### src/rtl/io_pkg.sv
// rtl/io_pkg.sv - shared defaults, interrupt FSM encoding and status bit indices
package io_pkg;

  localparam int WIDTH_DEF = 8;
  localparam int DEPTH_DEF = 4;

  typedef enum logic [1:0] {
    IDLE    = 2'd0,
    ASSERT  = 2'd1,
    SERVICE = 2'd2
  } int_state_t;

  localparam int ST_TX_OVERRUN  = 0;
  localparam int ST_RX_UNDERRUN = 1;
  localparam int ST_RX_OVERFLOW = 2;

endpackage

### src/rtl/io_port_ctrl_if.sv
// rtl/io_port_ctrl_if.sv - CPU and device side signals of io_port_ctrl
// Ports: none; the signal bundle is split into a slave modport (the controller)
// and a master modport (the CPU/device side driving it).
interface io_port_ctrl_if
  import io_pkg::*;
#(
  parameter int WIDTH = WIDTH_DEF,
  parameter int PTR_W = $clog2(DEPTH_DEF)
);

  logic [WIDTH-1:0] cpu_data_out;
  logic             cpu_wr;
  logic             cpu_rd;
  logic [WIDTH-1:0] cpu_data_in;
  logic             interrupt;
  logic             int_ack;
  logic [WIDTH-1:0] dev_rx_data;
  logic             dev_rx_valid;
  logic             dev_rx_ready;
  logic [WIDTH-1:0] dev_tx_data;
  logic             dev_tx_valid;
  logic             dev_tx_ready;
  logic [PTR_W:0]   rx_count;
  logic [2:0]       status;

  modport slave (
    input  cpu_data_out, cpu_wr, cpu_rd, int_ack,
    input  dev_rx_data, dev_rx_valid, dev_tx_ready,
    output cpu_data_in, interrupt, dev_rx_ready,
    output dev_tx_data, dev_tx_valid, rx_count, status
  );

  modport master (
    output cpu_data_out, cpu_wr, cpu_rd, int_ack,
    output dev_rx_data, dev_rx_valid, dev_tx_ready,
    input  cpu_data_in, interrupt, dev_rx_ready,
    input  dev_tx_data, dev_tx_valid, rx_count, status
  );

endinterface

### src/rtl/io_fifo.sv
// rtl/io_fifo.sv - synchronous FIFO with count-derived full/empty
// Ports: clk, reset (async high); push/din write the tail; pop advances the
// head; head is the combinational oldest entry; count, full, empty report
// occupancy. Push while full and pop while empty are ignored.
module io_fifo
  import io_pkg::*;
#(
  parameter int WIDTH = WIDTH_DEF,
  parameter int DEPTH = DEPTH_DEF,
  localparam int AW   = $clog2(DEPTH)
) (
  input  logic             clk,
  input  logic             reset,
  input  logic             push,
  input  logic             pop,
  input  logic [WIDTH-1:0] din,
  output logic [WIDTH-1:0] head,
  output logic [AW:0]      count,
  output logic             full,
  output logic             empty
);

  logic [WIDTH-1:0] mem [DEPTH];
  logic [AW-1:0]    wr_ptr;
  logic [AW-1:0]    rd_ptr;
  logic             do_push;
  logic             do_pop;

  assign full    = (count == (AW+1)'(DEPTH));
  assign empty   = (count == '0);
  assign do_push = push && !full;
  assign do_pop  = pop && !empty;
  assign head    = mem[rd_ptr];

  // Pointers are exactly log2(DEPTH) wide, so increment wraps modulo DEPTH.
  always_ff @(posedge clk or posedge reset) begin
    if (reset) begin
      wr_ptr <= '0;
      rd_ptr <= '0;
      count  <= '0;
    end else begin
      if (do_push) wr_ptr <= wr_ptr + 1'b1;
      if (do_pop)  rd_ptr <= rd_ptr + 1'b1;
      case ({do_push, do_pop})
        2'b10:   count <= count + 1'b1;
        2'b01:   count <= count - 1'b1;
        default: count <= count;
      endcase
    end
  end

  // Storage needs no reset: stale entries are unreachable once pointers clear.
  always_ff @(posedge clk) begin
    if (do_push) mem[wr_ptr] <= din;
  end

endmodule

### src/rtl/io_port_ctrl.sv
// rtl/io_port_ctrl.sv - CPU I/O port: RX/TX byte FIFOs, interrupt FSM, status
// Ports: clk, reset (async high); bus (slave modport) carries the CPU side
// (cpu_data_out/cpu_wr/cpu_rd/cpu_data_in/interrupt/int_ack), the device side
// (dev_rx_*/dev_tx_* valid/ready streams), rx_count and sticky status flags.
module io_port_ctrl
  import io_pkg::*;
#(
  parameter int WIDTH = WIDTH_DEF,
  parameter int DEPTH = DEPTH_DEF,
  parameter int PTR_W = $clog2(DEPTH)
) (
  input  logic           clk,
  input  logic           reset,
  io_port_ctrl_if.slave  bus
);

  logic [WIDTH-1:0] rx_head;
  logic [PTR_W:0]   rx_cnt;
  logic             rx_full;
  logic             rx_empty;
  logic             rx_pop;
  logic [PTR_W:0]   tx_cnt;
  logic             tx_full;
  logic             tx_empty;
  logic             unused_tx_cnt;
  int_state_t       state;

  // A pop frees a slot only after the edge, so a full FIFO never accepts a
  // same-cycle push; likewise a device pop never rescues a CPU write to full TX.
  assign bus.dev_rx_ready = !rx_full;
  assign bus.dev_tx_valid = !tx_empty;
  assign bus.rx_count     = rx_cnt;
  assign rx_pop           = bus.cpu_rd && !rx_empty;
  assign unused_tx_cnt    = ^tx_cnt;

  io_fifo #(.WIDTH(WIDTH), .DEPTH(DEPTH)) u_rx_fifo (
    .clk   (clk),
    .reset (reset),
    .push  (bus.dev_rx_valid),
    .pop   (rx_pop),
    .din   (bus.dev_rx_data),
    .head  (rx_head),
    .count (rx_cnt),
    .full  (rx_full),
    .empty (rx_empty)
  );

  io_fifo #(.WIDTH(WIDTH), .DEPTH(DEPTH)) u_tx_fifo (
    .clk   (clk),
    .reset (reset),
    .push  (bus.cpu_wr),
    .pop   (bus.dev_tx_ready),
    .din   (bus.cpu_data_out),
    .head  (bus.dev_tx_data),
    .count (tx_cnt),
    .full  (tx_full),
    .empty (tx_empty)
  );

  // Read data and sticky error flags. A read of an empty FIFO never bypasses a
  // byte being pushed on the same edge.
  always_ff @(posedge clk or posedge reset) begin
    if (reset) begin
      bus.cpu_data_in <= '0;
      bus.status      <= 3'b000;
    end else begin
      if (rx_pop) bus.cpu_data_in <= rx_head;
      if (bus.cpu_wr && tx_full)        bus.status[ST_TX_OVERRUN]  <= 1'b1;
      if (bus.cpu_rd && rx_empty)       bus.status[ST_RX_UNDERRUN] <= 1'b1;
      if (bus.dev_rx_valid && rx_full)  bus.status[ST_RX_OVERFLOW] <= 1'b1;
    end
  end

  // Interrupt FSM: SERVICE suppresses re-assertion until RX drains completely.
  always_ff @(posedge clk or posedge reset) begin
    if (reset) begin
      state         <= IDLE;
      bus.interrupt <= 1'b0;
    end else begin
      case (state)
        IDLE: begin
          if (rx_cnt != '0) begin
            state         <= ASSERT;
            bus.interrupt <= 1'b1;
          end
        end
        ASSERT: begin
          if (bus.int_ack) begin
            state         <= SERVICE;
            bus.interrupt <= 1'b0;
          end
        end
        SERVICE: begin
          if (rx_cnt == '0) state <= IDLE;
        end
        default: begin
          state         <= IDLE;
          bus.interrupt <= 1'b0;
        end
      endcase
    end
  end

endmodule

### src/flat_wrapper.sv
// flat-port wrapper written by rule: the top's interface ports become plain ports
module io_port_ctrl_flat import io_pkg::*;
#(
  parameter int WIDTH = WIDTH_DEF,
  parameter int DEPTH = DEPTH_DEF,
  parameter int PTR_W = $clog2(DEPTH)
)
  (clk, reset, bus_cpu_data_out, bus_cpu_wr, bus_cpu_rd, bus_int_ack, bus_dev_rx_data, bus_dev_rx_valid, bus_dev_tx_ready, bus_cpu_data_in, bus_interrupt, bus_dev_rx_ready, bus_dev_tx_data, bus_dev_tx_valid, bus_rx_count, bus_status);
  io_port_ctrl_if #(.WIDTH(WIDTH), .PTR_W(PTR_W)) bus_i ();
  input  logic clk;
  input  logic reset;
  input wire logic [$bits(bus_i.cpu_data_out)-1:0] bus_cpu_data_out;
  input wire logic [$bits(bus_i.cpu_wr)-1:0] bus_cpu_wr;
  input wire logic [$bits(bus_i.cpu_rd)-1:0] bus_cpu_rd;
  input wire logic [$bits(bus_i.int_ack)-1:0] bus_int_ack;
  input wire logic [$bits(bus_i.dev_rx_data)-1:0] bus_dev_rx_data;
  input wire logic [$bits(bus_i.dev_rx_valid)-1:0] bus_dev_rx_valid;
  input wire logic [$bits(bus_i.dev_tx_ready)-1:0] bus_dev_tx_ready;
  output wire logic [$bits(bus_i.cpu_data_in)-1:0] bus_cpu_data_in;
  output wire logic [$bits(bus_i.interrupt)-1:0] bus_interrupt;
  output wire logic [$bits(bus_i.dev_rx_ready)-1:0] bus_dev_rx_ready;
  output wire logic [$bits(bus_i.dev_tx_data)-1:0] bus_dev_tx_data;
  output wire logic [$bits(bus_i.dev_tx_valid)-1:0] bus_dev_tx_valid;
  output wire logic [$bits(bus_i.rx_count)-1:0] bus_rx_count;
  output wire logic [$bits(bus_i.status)-1:0] bus_status;
  assign bus_i.cpu_data_out = bus_cpu_data_out;
  assign bus_i.cpu_wr = bus_cpu_wr;
  assign bus_i.cpu_rd = bus_cpu_rd;
  assign bus_i.int_ack = bus_int_ack;
  assign bus_i.dev_rx_data = bus_dev_rx_data;
  assign bus_i.dev_rx_valid = bus_dev_rx_valid;
  assign bus_i.dev_tx_ready = bus_dev_tx_ready;
  assign bus_cpu_data_in = bus_i.cpu_data_in;
  assign bus_interrupt = bus_i.interrupt;
  assign bus_dev_rx_ready = bus_i.dev_rx_ready;
  assign bus_dev_tx_data = bus_i.dev_tx_data;
  assign bus_dev_tx_valid = bus_i.dev_tx_valid;
  assign bus_rx_count = bus_i.rx_count;
  assign bus_status = bus_i.status;
  io_port_ctrl #(.WIDTH(WIDTH), .DEPTH(DEPTH), .PTR_W(PTR_W)) u_core (.clk(clk), .reset(reset), .bus(bus_i));
endmodule
### config.mk
export PLATFORM = asap7
export DESIGN_NAME = io_port_ctrl_flat
export DESIGN_NICKNAME = d
export VERILOG_FILES = /design/src/rtl/io_pkg.sv /design/src/rtl/io_port_ctrl_if.sv /design/src/rtl/io_fifo.sv /design/src/rtl/io_port_ctrl.sv /design/src/flat_wrapper.sv
export SDC_FILE = /design/constraint.sdc
export NUM_CORES = 1
export LEC_CHECK = 0
export ABC_CLOCK_PERIOD_IN_PS = 550
export BUFFER_PORTS_ARGS = -buffer_cell BUFx2_ASAP7_75t_R
export CORE_MARGIN = 1.5
export CORE_UTILIZATION = 50
export CORNER = TC
export DETAILED_ROUTE_END_ITERATION = 16
export PLACE_DENSITY_LB_ADDON = 0.05
export SETUP_SLACK_MARGIN = 30.0
export SLEW_MARGIN = 20
export SYNTH_ARGS = -nofsm -noshare
export SYNTH_HDL_FRONTEND = slang
export SYNTH_HIERARCHICAL = 1
export SYNTH_MINIMUM_KEEP_SIZE = 0
export SYNTH_SLANG_ARGS = --single-unit
### constraint.sdc
# times in ps, capacitances in fF
create_clock -name clk -period 550 [get_ports clk]
set_input_delay 110 -clock clk [delete_from_list [all_inputs] [get_ports clk]]
set_output_delay 110 -clock clk [all_outputs]
set_load 0.5 [all_outputs]
==> flow_summary.json, run 1 <==
{
  "drt-m2-wl_um": 468,
  "p_sw_share_pct": 34.6,
  "setup_tns_ps": 0,
  "netSwitchingPower_w": 0.000371,
  "max_freq_ghz": 2.48,
  "m3WireLength_um": 548,
  "wl_m4_um": 50,
  "status": "finished, final reports clean",
  "ioPinCount": 48,
  "vias": 4112,
  "crit_family": "buffers and inverters",
  "drv_slew": 0,
  "synth_seq_cells": 92,
  "dieWidth_um": 14.4,
  "p_seq_share_pct": 41.4,
  "initial_core_util_pct": 51.9,
  "cts_sinks": 92,
  "drive_gt1_share_pct": 31.7,
  "internal-power_w": 0.000702,
  "yosysWarnings": 35,
  "avgSynthCellArea_um2": 0.133,
  "cts_tree": "done",
  "skew_ps": 4.64,
  "slowest_delay_ps": 69,
  "port_buffers": 47,
  "relSlewSlack_pct": 52.6,
  "peakVddDrop_mv": 3.37,
  "insertedDiodeCount": 0,
  "crit_chain": "BUFx3 > NAND2x1 > OA211x2 > AO21x1 > BUFx2",
  "grt_pass1_wl_um": 1830,
  "wire_per_inst_um": 1.73,
  "die-area_um2": 209,
  "crit_arrival_ps": 294,
  "wirelength_um": 1100,
  "core_region_area_um2": 126,
  "power.density_mw_per_mm2": 15000,
  "critPathRequiredTime_ps": 440,
  "syn_inst": 493,
  "die_height_um": 14.4,
  "comb_power_share_pct": 47.1,
  "rows": 41,
  "grt_max_degree": 35,
  "first_global_vias": 3837,
  "ctsResizeCount": 0,
  "numCtsBuffers": 9,
  "final-setup-viol-count": 0,
  "grt_overflow": 0,
  "ctsHtreeMaxLevel": 3,
  "drc": 0,
  "clk_latency_ps": 65,
  "crit_type": "flop to output port",
  "cp_max_fo": 32,
  "fin_crit_sh_pct": 73.4,
  "drt_iter0_markers": 79,
  "hold_viol": 0,
  "end_kind": "output port",
  "hp-class": "input pin to async pin",
  "leakagePower_nw": 52.4,
  "hpwl_um": 805,
  "startpoint_type": "flop",
  "hold_slack_ps": 54.2,
  "dr.pass1.iters": 3,
  "final_nets": 576,
  "cts.path.max_buffers": 2,
  "synth_cell_type_count": 31,
  "synthToLayoutAreaGrowth_pct": 8.95,
  "cts_root_buf": "BUFx4",
  "postCtsSetupBuffers": 0,
  "ant_nets": 0,
  "rsz0062_at_grt": "false",
  "place.gp.congestion": 0.515,
  "finalCriticalPeriod_ps": 404,
  "pwr-share-clk_pct": 11.5,
  "max_cap_viol_count": 0,
  "worst_pin_slew_ps": 152,
  "clkSlewWorstSetupHoldPaths_ps": 28,
  "track_usage_pct": 6.66,
  "synth_area_um2": 65.5,
  "ys_seq_area_share_pct": 44.7,
  "slowest_stage": "DFFASRHQNx1",
  "hold_buffers": 0,
  "viasPerCell": 6.43,
  "r2r_slack_ps": 216,
  "crit_buf_inv": 2
}
sequential cells by signal (all words and copies together) (netlist names):
signal,cells
u_core/u_rx_fifo/count,3
u_core/u_tx_fifo/count,3
u_core/bus.cpu_data_in,8
u_core/u_tx_fifo/mem,32
u_core/u_rx_fifo/rd_ptr,2
u_core/bus.status,3
u_core/u_tx_fifo/wr_ptr,2
u_core/u_tx_fifo/rd_ptr,2
u_core/state,2
u_core/bus.interrupt,1
u_core/u_rx_fifo/wr_ptr,2
u_core/u_rx_fifo/mem,32
layout by cell type, fill, tap and decap left out, types with 23 or more instances in the layout:
master,instances
OA211x2,23
DFFHQNx1,64
TIEHIx1,28
AO21x1,59
NAND2x1,71
DFFASRHQNx1,28
OA21x2,59
AND3x1,23
BUFx2,49
INVx1,65
power by group through the flow:
stage	Combinational, W	Sequential (W)	Clock, W
floorplan	0.000472	0.000435	0
global placement	0.000505	0.000453	0
detailed placement	0.000508	0.000454	0
CTS	0.000510	0.000446	0.000125
global route	0.000535	0.000453	0.000131
finish	0.000506	0.000445	0.000123
logic make-up after synthesis:
family                    Yosys count  synth area share (%)
xor gates and xnor gates           10                  2.45
AOI/OAI and AO/OA                 149                  22.9
other                               3                 0.200
buffers and inverters              95                  9.53
and+or+nand+nor                   144                  20.2
DFF                                92                  44.7
path summary, 6_finish.rpt:
check / start / cells past startpoint / endpoint
max: u_core/u_tx_fifo/rd_ptr[0] / 5 / bus_dev_tx_data[7]
min: reset / 2 / u_core/u_rx_fifo/count[1]
min in group clk: u_core/u_tx_fifo/mem[1][5] / 1 / u_core/u_tx_fifo/mem[1][5]
min reg2reg: u_core/u_tx_fifo/mem[1][5] / 1 / u_core/u_tx_fifo/mem[1][5]
max reg2reg: u_core/u_rx_fifo/count[0] / 5 / u_core/u_rx_fifo/count[2]
max in group asynchronous: reset / 2 / u_core/bus.cpu_data_in[7]
cell type report:
type | instances | area, um^2
repair buffers | 49 | 3.60
inverters | 70 | 3.18
tie cells | 28 | 1.22
clock buffers | 13 | 1.62
well taps | 82 | 2.39
fillers | 702 | 54.8
multi-input cells | 303 | 29.9
clock inverters | 3 | 0.219
flip-flops and latches | 92 | 29.3
cells in the mapped netlist:
library cell / instances / area (um^2)
XOR2x2: 6 / 0.962
OA211x2: 23 / 2.68
NOR2x2: 1 / 0.146
BUFx6f: 10 / 1.46
AND3x1: 23 / 2.01
OR2x2: 3 / 0.262
OA21x2: 59 / 6.02
NAND2x1: 71 / 6.21
OAI21x1: 3 / 0.350
AO32x1: 1 / 0.117
INVx3: 1 / 0.0729
INVx4: 1 / 0.0875
BUFx4f: 1 / 0.117
NAND2x2: 4 / 0.583
DFFHQNx1: 64 / 18.7
INVx1: 65 / 2.84
AO21x2: 1 / 0.102
OR3x1: 17 / 1.49
AND2x4: 2 / 0.292
DFFASRHQNx1: 28 / 10.6
BUFx3: 6 / 0.525
BUFx12f: 2 / 0.525
AO211x2: 2 / 0.467
NOR2x1: 21 / 1.84
BUFx2: 6 / 0.437
AOI21x1: 1 / 0.117
AND3x4: 2 / 0.408
INVx2: 3 / 0.175
AO21x1: 59 / 5.16
TIEHIx1: 3 / 0.131
XNOR2x2: 4 / 0.642
per-layer routing:
metal / track usage [%] / share of wire, % / up-vias
M1: - / - / 1694
M6: 0 / 0 / 0
M5: 2.32 / 3.3 / 0
M2: 15.0 / 42 / 2234
M7: 0 / 0 / -
M4: 1.58 / 4.5 / 42
M3: 13.6 / 50 / 142
stage by stage:
step                      power, W  std cells  utilization [%]  area [um^2]  worst slack, ps
final                      0.00107        640             56.6         71.4              146
after global routing       0.00112        640             56.6         71.4              133
after CTS                  0.00108        640             56.6         71.4              146
after detailed placement  0.000963        624             55.1         69.5              220
after global placement    0.000958        624             55.1         69.5              224
after floorplan           0.000908        518                -         66.6              259
No activity file was read; power rests on OpenSTA's default activity.
==> run 2: changes to the inputs <==
- ABC_AREA: not set -> 1
- ABC_CLOCK_PERIOD_IN_PS: 550 -> 370
- clock period: 550 -> 370 ps (I/O delays scaled with it)
==> flow_summary.json, run 2 <==
{
  "status": "finished, final reports clean",
  "power.density_mw_per_mm2": 22200,
  "cts_tree": "done",
  "dieWidth_um": 14.8,
  "cp_max_fo": 16,
  "end_kind": "output port",
  "total_power_w": 0.00170,
  "first_global_vias": 4087,
  "track_usage_pct": 6.46,
  "crit_type": "flop to output port",
  "ctsHtreeMaxLevel": 3,
  "drv_slew": 0,
  "placed_area_um2": 74.5,
  "ioPinCount": 48,
  "fin_crit_sh_pct": 88.8,
  "peakVddDrop_mv": 6.33,
  "max_cap_viol_count": 0,
  "insertedDiodeCount": 0,
  "core_region_area_um2": 137,
  "rsz0062_at_grt": "false",
  "setup_tns_ps": 0,
  "worst_pin_slew_ps": 129,
  "skew_ps": 4.80,
  "clkSlewWorstSetupHoldPaths_ps": 28,
  "critPathRequiredTime_ps": 296,
  "final_area_um2": 76.7,
  "hp-class": "input pin to async pin",
  "internal-power_w": 0.00103,
  "die-area_um2": 220,
  "avgSynthCellArea_um2": 0.130,
  "grt_overflow": 0,
  "synthToLayoutAreaGrowth_pct": 9.58,
  "place.gp.congestion": 0.540,
  "cts_sinks": 92,
  "postCtsSetupBuffers": 0,
  "p_sw_share_pct": 39.5,
  "drc": 0,
  "drt_iter0_markers": 56,
  "grt_max_degree": 20,
  "drive_gt1_share_pct": 18.7,
  "final_cell_mix": "INVx1, AO21x1, OAI21x1",
  "hold_slack_ps": 19.1,
  "rows": 43,
  "netSwitchingPower_w": 0.000672,
  "pwr-share-clk_pct": 12.0,
  "hold_viol": 0,
  "wirelength_um": 1130,
  "finalCriticalPeriod_ps": 329,
  "wire_per_inst_um": 1.61,
  "dr.pass1.iters": 3,
  "top_regs": "u_core/u_rx_fifo/mem: 32 flops, u_core/u_tx_fifo/mem: 32 flops, u_core/bus.cpu_data_in: 8 flops",
  "max_freq_ghz": 3.04,
  "comb_power_share_pct": 50.1,
  "clk_latency_ps": 66,
  "filler_cell_count": 791,
  "syn_inst": 539,
  "relSlewSlack_pct": 59.6,
  "fin_util_pct": 56.1,
  "final_common_cell": "INVx1",
  "initial_core_util_pct": 51.2,
  "cts.path.max_buffers": 2,
  "vias": 4286,
  "yosysWarnings": 35,
  "startpoint_type": "flop",
  "port_buffers": 47,
  "final_nets": 634,
  "grt_pass1_wl_um": 1890,
  "hpwl_um": 834,
  "final-setup-viol-count": 0,
  "numCtsBuffers": 9,
  "p_seq_share_pct": 37.8,
  "cts_root_buf": "BUFx4",
  "crit_arrival_ps": 255,
  "ant_nets": 0,
  "viasPerCell": 6.11,
  "leakagePower_nw": 53.8,
  "synth_area_um2": 70.0,
  "die_height_um": 14.8
}
==> run 2: metal layers <==
layer	vias to the layer above	global-route usage [%]	wire, um
M1	1789	-	-
M2	2304	13.8	456
M3	145	13.6	582
M4	48	1.63	56
M5	0	2.38	37
M6	0	0	0
M7	-	0	0
==> run 2: timing repair <==
action,CTS,global route
endpoints found under the setup margin,8,5
resized for setup,1,3
hold buffers,0,0
gates cloned,0,0
==> run 2: cell type report <==
cell class              instances  area, um^2  share of cell area (%)
tie cells                      28        1.22                    1.60
inverters                     112        5.04                    6.58
well taps                      86        2.51                    3.27
clock buffers                  15        2.03                    2.64
clock inverters                 1       0.102                   0.133
flip-flops and latches         92        29.3                    38.2
repair buffers                 59        4.53                    5.91
multi-input cells             309        32.0                    41.7
==> run 2: worst paths after layout <==
check	startpoint	to	slack, ps	cells after the start
max in group asynchronous	reset	u_core/bus.cpu_data_in[7]	302	2
worst min register to register	u_core/u_tx_fifo/mem[1][7]	u_core/u_tx_fifo/mem[1][7]	62	2
worst min-delay path	reset	u_core/u_tx_fifo/wr_ptr[1]	19	2
min in group clk	bus_cpu_rd	u_core/bus.status[1]	31	2
worst max register to register	u_core/u_rx_fifo/count[2]	u_core/u_rx_fifo/count[0]	62	8
worst max-delay path	u_core/u_tx_fifo/rd_ptr[1]	bus_dev_tx_data[5]	41	5
==> run 2: power groups by stage <==
stage               clock (W)  sequential, W  combinational, W
finish               0.000205       0.000644          0.000854
detailed placement          0       0.000658          0.000858
global route         0.000216       0.000654          0.000907
CTS                  0.000208       0.000645          0.000862
global placement            0       0.000656          0.000852
floorplan                   0       0.000642          0.000783
==> run 2: critical path, stage by stage, from the launching register on <==
cell	delay (ps)
DFFASRHQNx1	75
BUFx6f	32
AO21x1	25
AO21x1	23
NAND2x1	13
BUFx2	19
==> run 2: stage by stage <==
stage          worst slack, ps  std cells
2_1_floorplan             56.4        564
3_3_place_gp              73.1        686
3_5_place_dp              69.1        686
4_1_cts                   36.9        702
5_1_grt                   30.5        702
6_report                  41.4        702
==> run 3: changes to the inputs <==
- RECOVER_POWER: not set -> 50
==> flow_summary.json, run 3 (synthesis results as in run 2) <==
{
  "end_kind": "flop",
  "crit_type": "flop to flop",
  "m3WireLength_um": 588,
  "dp_slack_ps": 69.1,
  "rsz0062_at_grt": "false",
  "ant_nets": 0,
  "viasPerCell": 6.11,
  "pwr-share-clk_pct": 12.1,
  "comb_power_share_pct": 50.2,
  "vias": 4286,
  "wirelength_um": 1140,
  "leakagePower_nw": 53.4,
  "regArea_um2": 29.3,
  "filler_cell_count": 796,
  "synthToLayoutAreaGrowth_pct": 9.18,
  "die-area_um2": 220,
  "clkSlewWorstSetupHoldPaths_ps": 28,
  "cts_sinks": 92,
  "insertedDiodeCount": 0,
  "core_region_area_um2": 137,
  "wire_per_inst_um": 1.62,
  "drc": 0,
  "die_height_um": 14.8,
  "cts_root_buf": "BUFx4",
  "netSwitchingPower_w": 0.000668,
  "track_usage_pct": 6.46,
  "dieWidth_um": 14.8,
  "crit_arrival_ps": 383,
  "slowest_delay_ps": 87,
  "crit_chain": "INVx1 > NOR2x1 > INVx2 > NAND2x2 > INVx2 > OAI21x1 > XOR2x2 > XOR2x2",
  "hpwl_um": 834,
  "hold_slack_ps": 19.0,
  "internal-power_w": 0.00103,
  "ctsHtreeMaxLevel": 3,
  "max_cap_viol_count": 0,
  "p_sw_share_pct": 39.4,
  "grt_overflow": 0,
  "setup_slack_ps": 35.2,
  "final-setup-viol-count": 0,
  "hold_viol": 0,
  "worst_pin_slew_ps": 129,
  "postCtsSetupBuffers": 0,
  "slowest_stage": "DFFASRHQNx1",
  "status": "finished, final reports clean",
  "initial_core_util_pct": 51.2,
  "drt_iter0_markers": 56,
  "port_buffers": 47,
  "cp_max_fo": 7,
  "cts.path.max_buffers": 2,
  "crit_buf_inv": 3,
  "drive_gt1_share_pct": 18.0,
  "multi_input_area_um2": 31.8,
  "crit_family": "flip-flops",
  "power.density_mw_per_mm2": 22200,
  "numCtsBuffers": 9,
  "relSlewSlack_pct": 59.6,
  "final_nets": 634,
  "place.gp.congestion": 0.540,
  "top_regs": "u_core/u_rx_fifo/mem: 32 flops, u_core/u_tx_fifo/mem: 32 flops, u_core/bus.cpu_data_in: 8 flops",
  "dr.pass1.iters": 3,
  "final_common_cell": "INVx1",
  "p_seq_share_pct": 37.8,
  "setup_tns_ps": 0,
  "peakVddDrop_mv": 6.33,
  "fin_util_pct": 55.9,
  "final_cell_mix": "INVx1, AO21x1, OAI21x1",
  "total_power_w": 0.00170,
  "clk_latency_ps": 66,
  "hp-class": "input pin to async pin",
  "cts_tree": "done",
  "skew_ps": 4.79,
  "startpoint_type": "flop",
  "grt_pass1_wl_um": 1890,
  "first_global_vias": 4087,
  "critPathRequiredTime_ps": 419,
  "finalCriticalPeriod_ps": 335,
  "max_freq_ghz": 2.99,
  "grt_max_degree": 20,
  "rows": 43,
  "wl_m4_um": 57,
  "drv_slew": 0,
  "drt-m2-wl_um": 456,
  "ioPinCount": 48,
  "fin_crit_sh_pct": 90.5
}
run 3: power by group through the flow:
stage	clock network (W)	registers (W)	logic, W
final	0.000205	0.000640	0.000850
after global routing	0.000216	0.000650	0.000903
after CTS	0.000208	0.000645	0.000862
after detailed placement	0	0.000658	0.000858
after global placement	0	0.000656	0.000852
after floorplan	0	0.000642	0.000783
run 3: worst paths after layout:
| kind | start | slack, ps | to | cells past startpoint |
|---|---|---|---|---|
| max | u_core/u_rx_fifo/count[2] | 35 | u_core/u_rx_fifo/count[0] | 8 |
| min | reset | 19 | u_core/u_tx_fifo/wr_ptr[1] | 2 |
| max reg2reg | u_core/u_rx_fifo/count[2] | 35 | u_core/u_rx_fifo/count[0] | 8 |
| min reg2reg | u_core/u_tx_fifo/mem[1][7] | 62 | u_core/u_tx_fifo/mem[1][7] | 2 |
| max in group asynchronous | reset | 302 | u_core/bus.cpu_data_in[7] | 2 |
| min in group clk | bus_cpu_rd | 31 | u_core/bus.status[1] | 2 |
run 3: final cells by class:
type                    instances  share of cell area, %
multi-input cells             309                   41.6
flip-flops and latches         92                   38.3
inverters                     112                   6.54
repair buffers                 59                   5.86
well taps                      86                   3.28
clock buffers                  15                   2.65
tie cells                      28                   1.60
clock inverters                 1                  0.134
run 3: through the flow:
step,instance area [um^2],std cells
finish,76.4,702
global route,76.4,702
CTS,76.6,702
detailed placement,74.5,686
global placement,74.5,686
floorplan,71.1,564
run 3: repair_timing:
| action | CTS | global route |
|---|---|---|
| endpoints found under the setup margin | 8 | 5 |
| resized for setup | 1 | 3 |
| hold buffers | 0 | 0 |
run 3: layer usage:
layer	track usage (%)	vias to the layer above	share of wire, %
M7	0	-	0
M1	-	1789	-
M6	0	0	0
M2	13.8	2308	40
M3	13.6	141	52
M5	2.38	0	3.2
M4	1.63	48	5.0
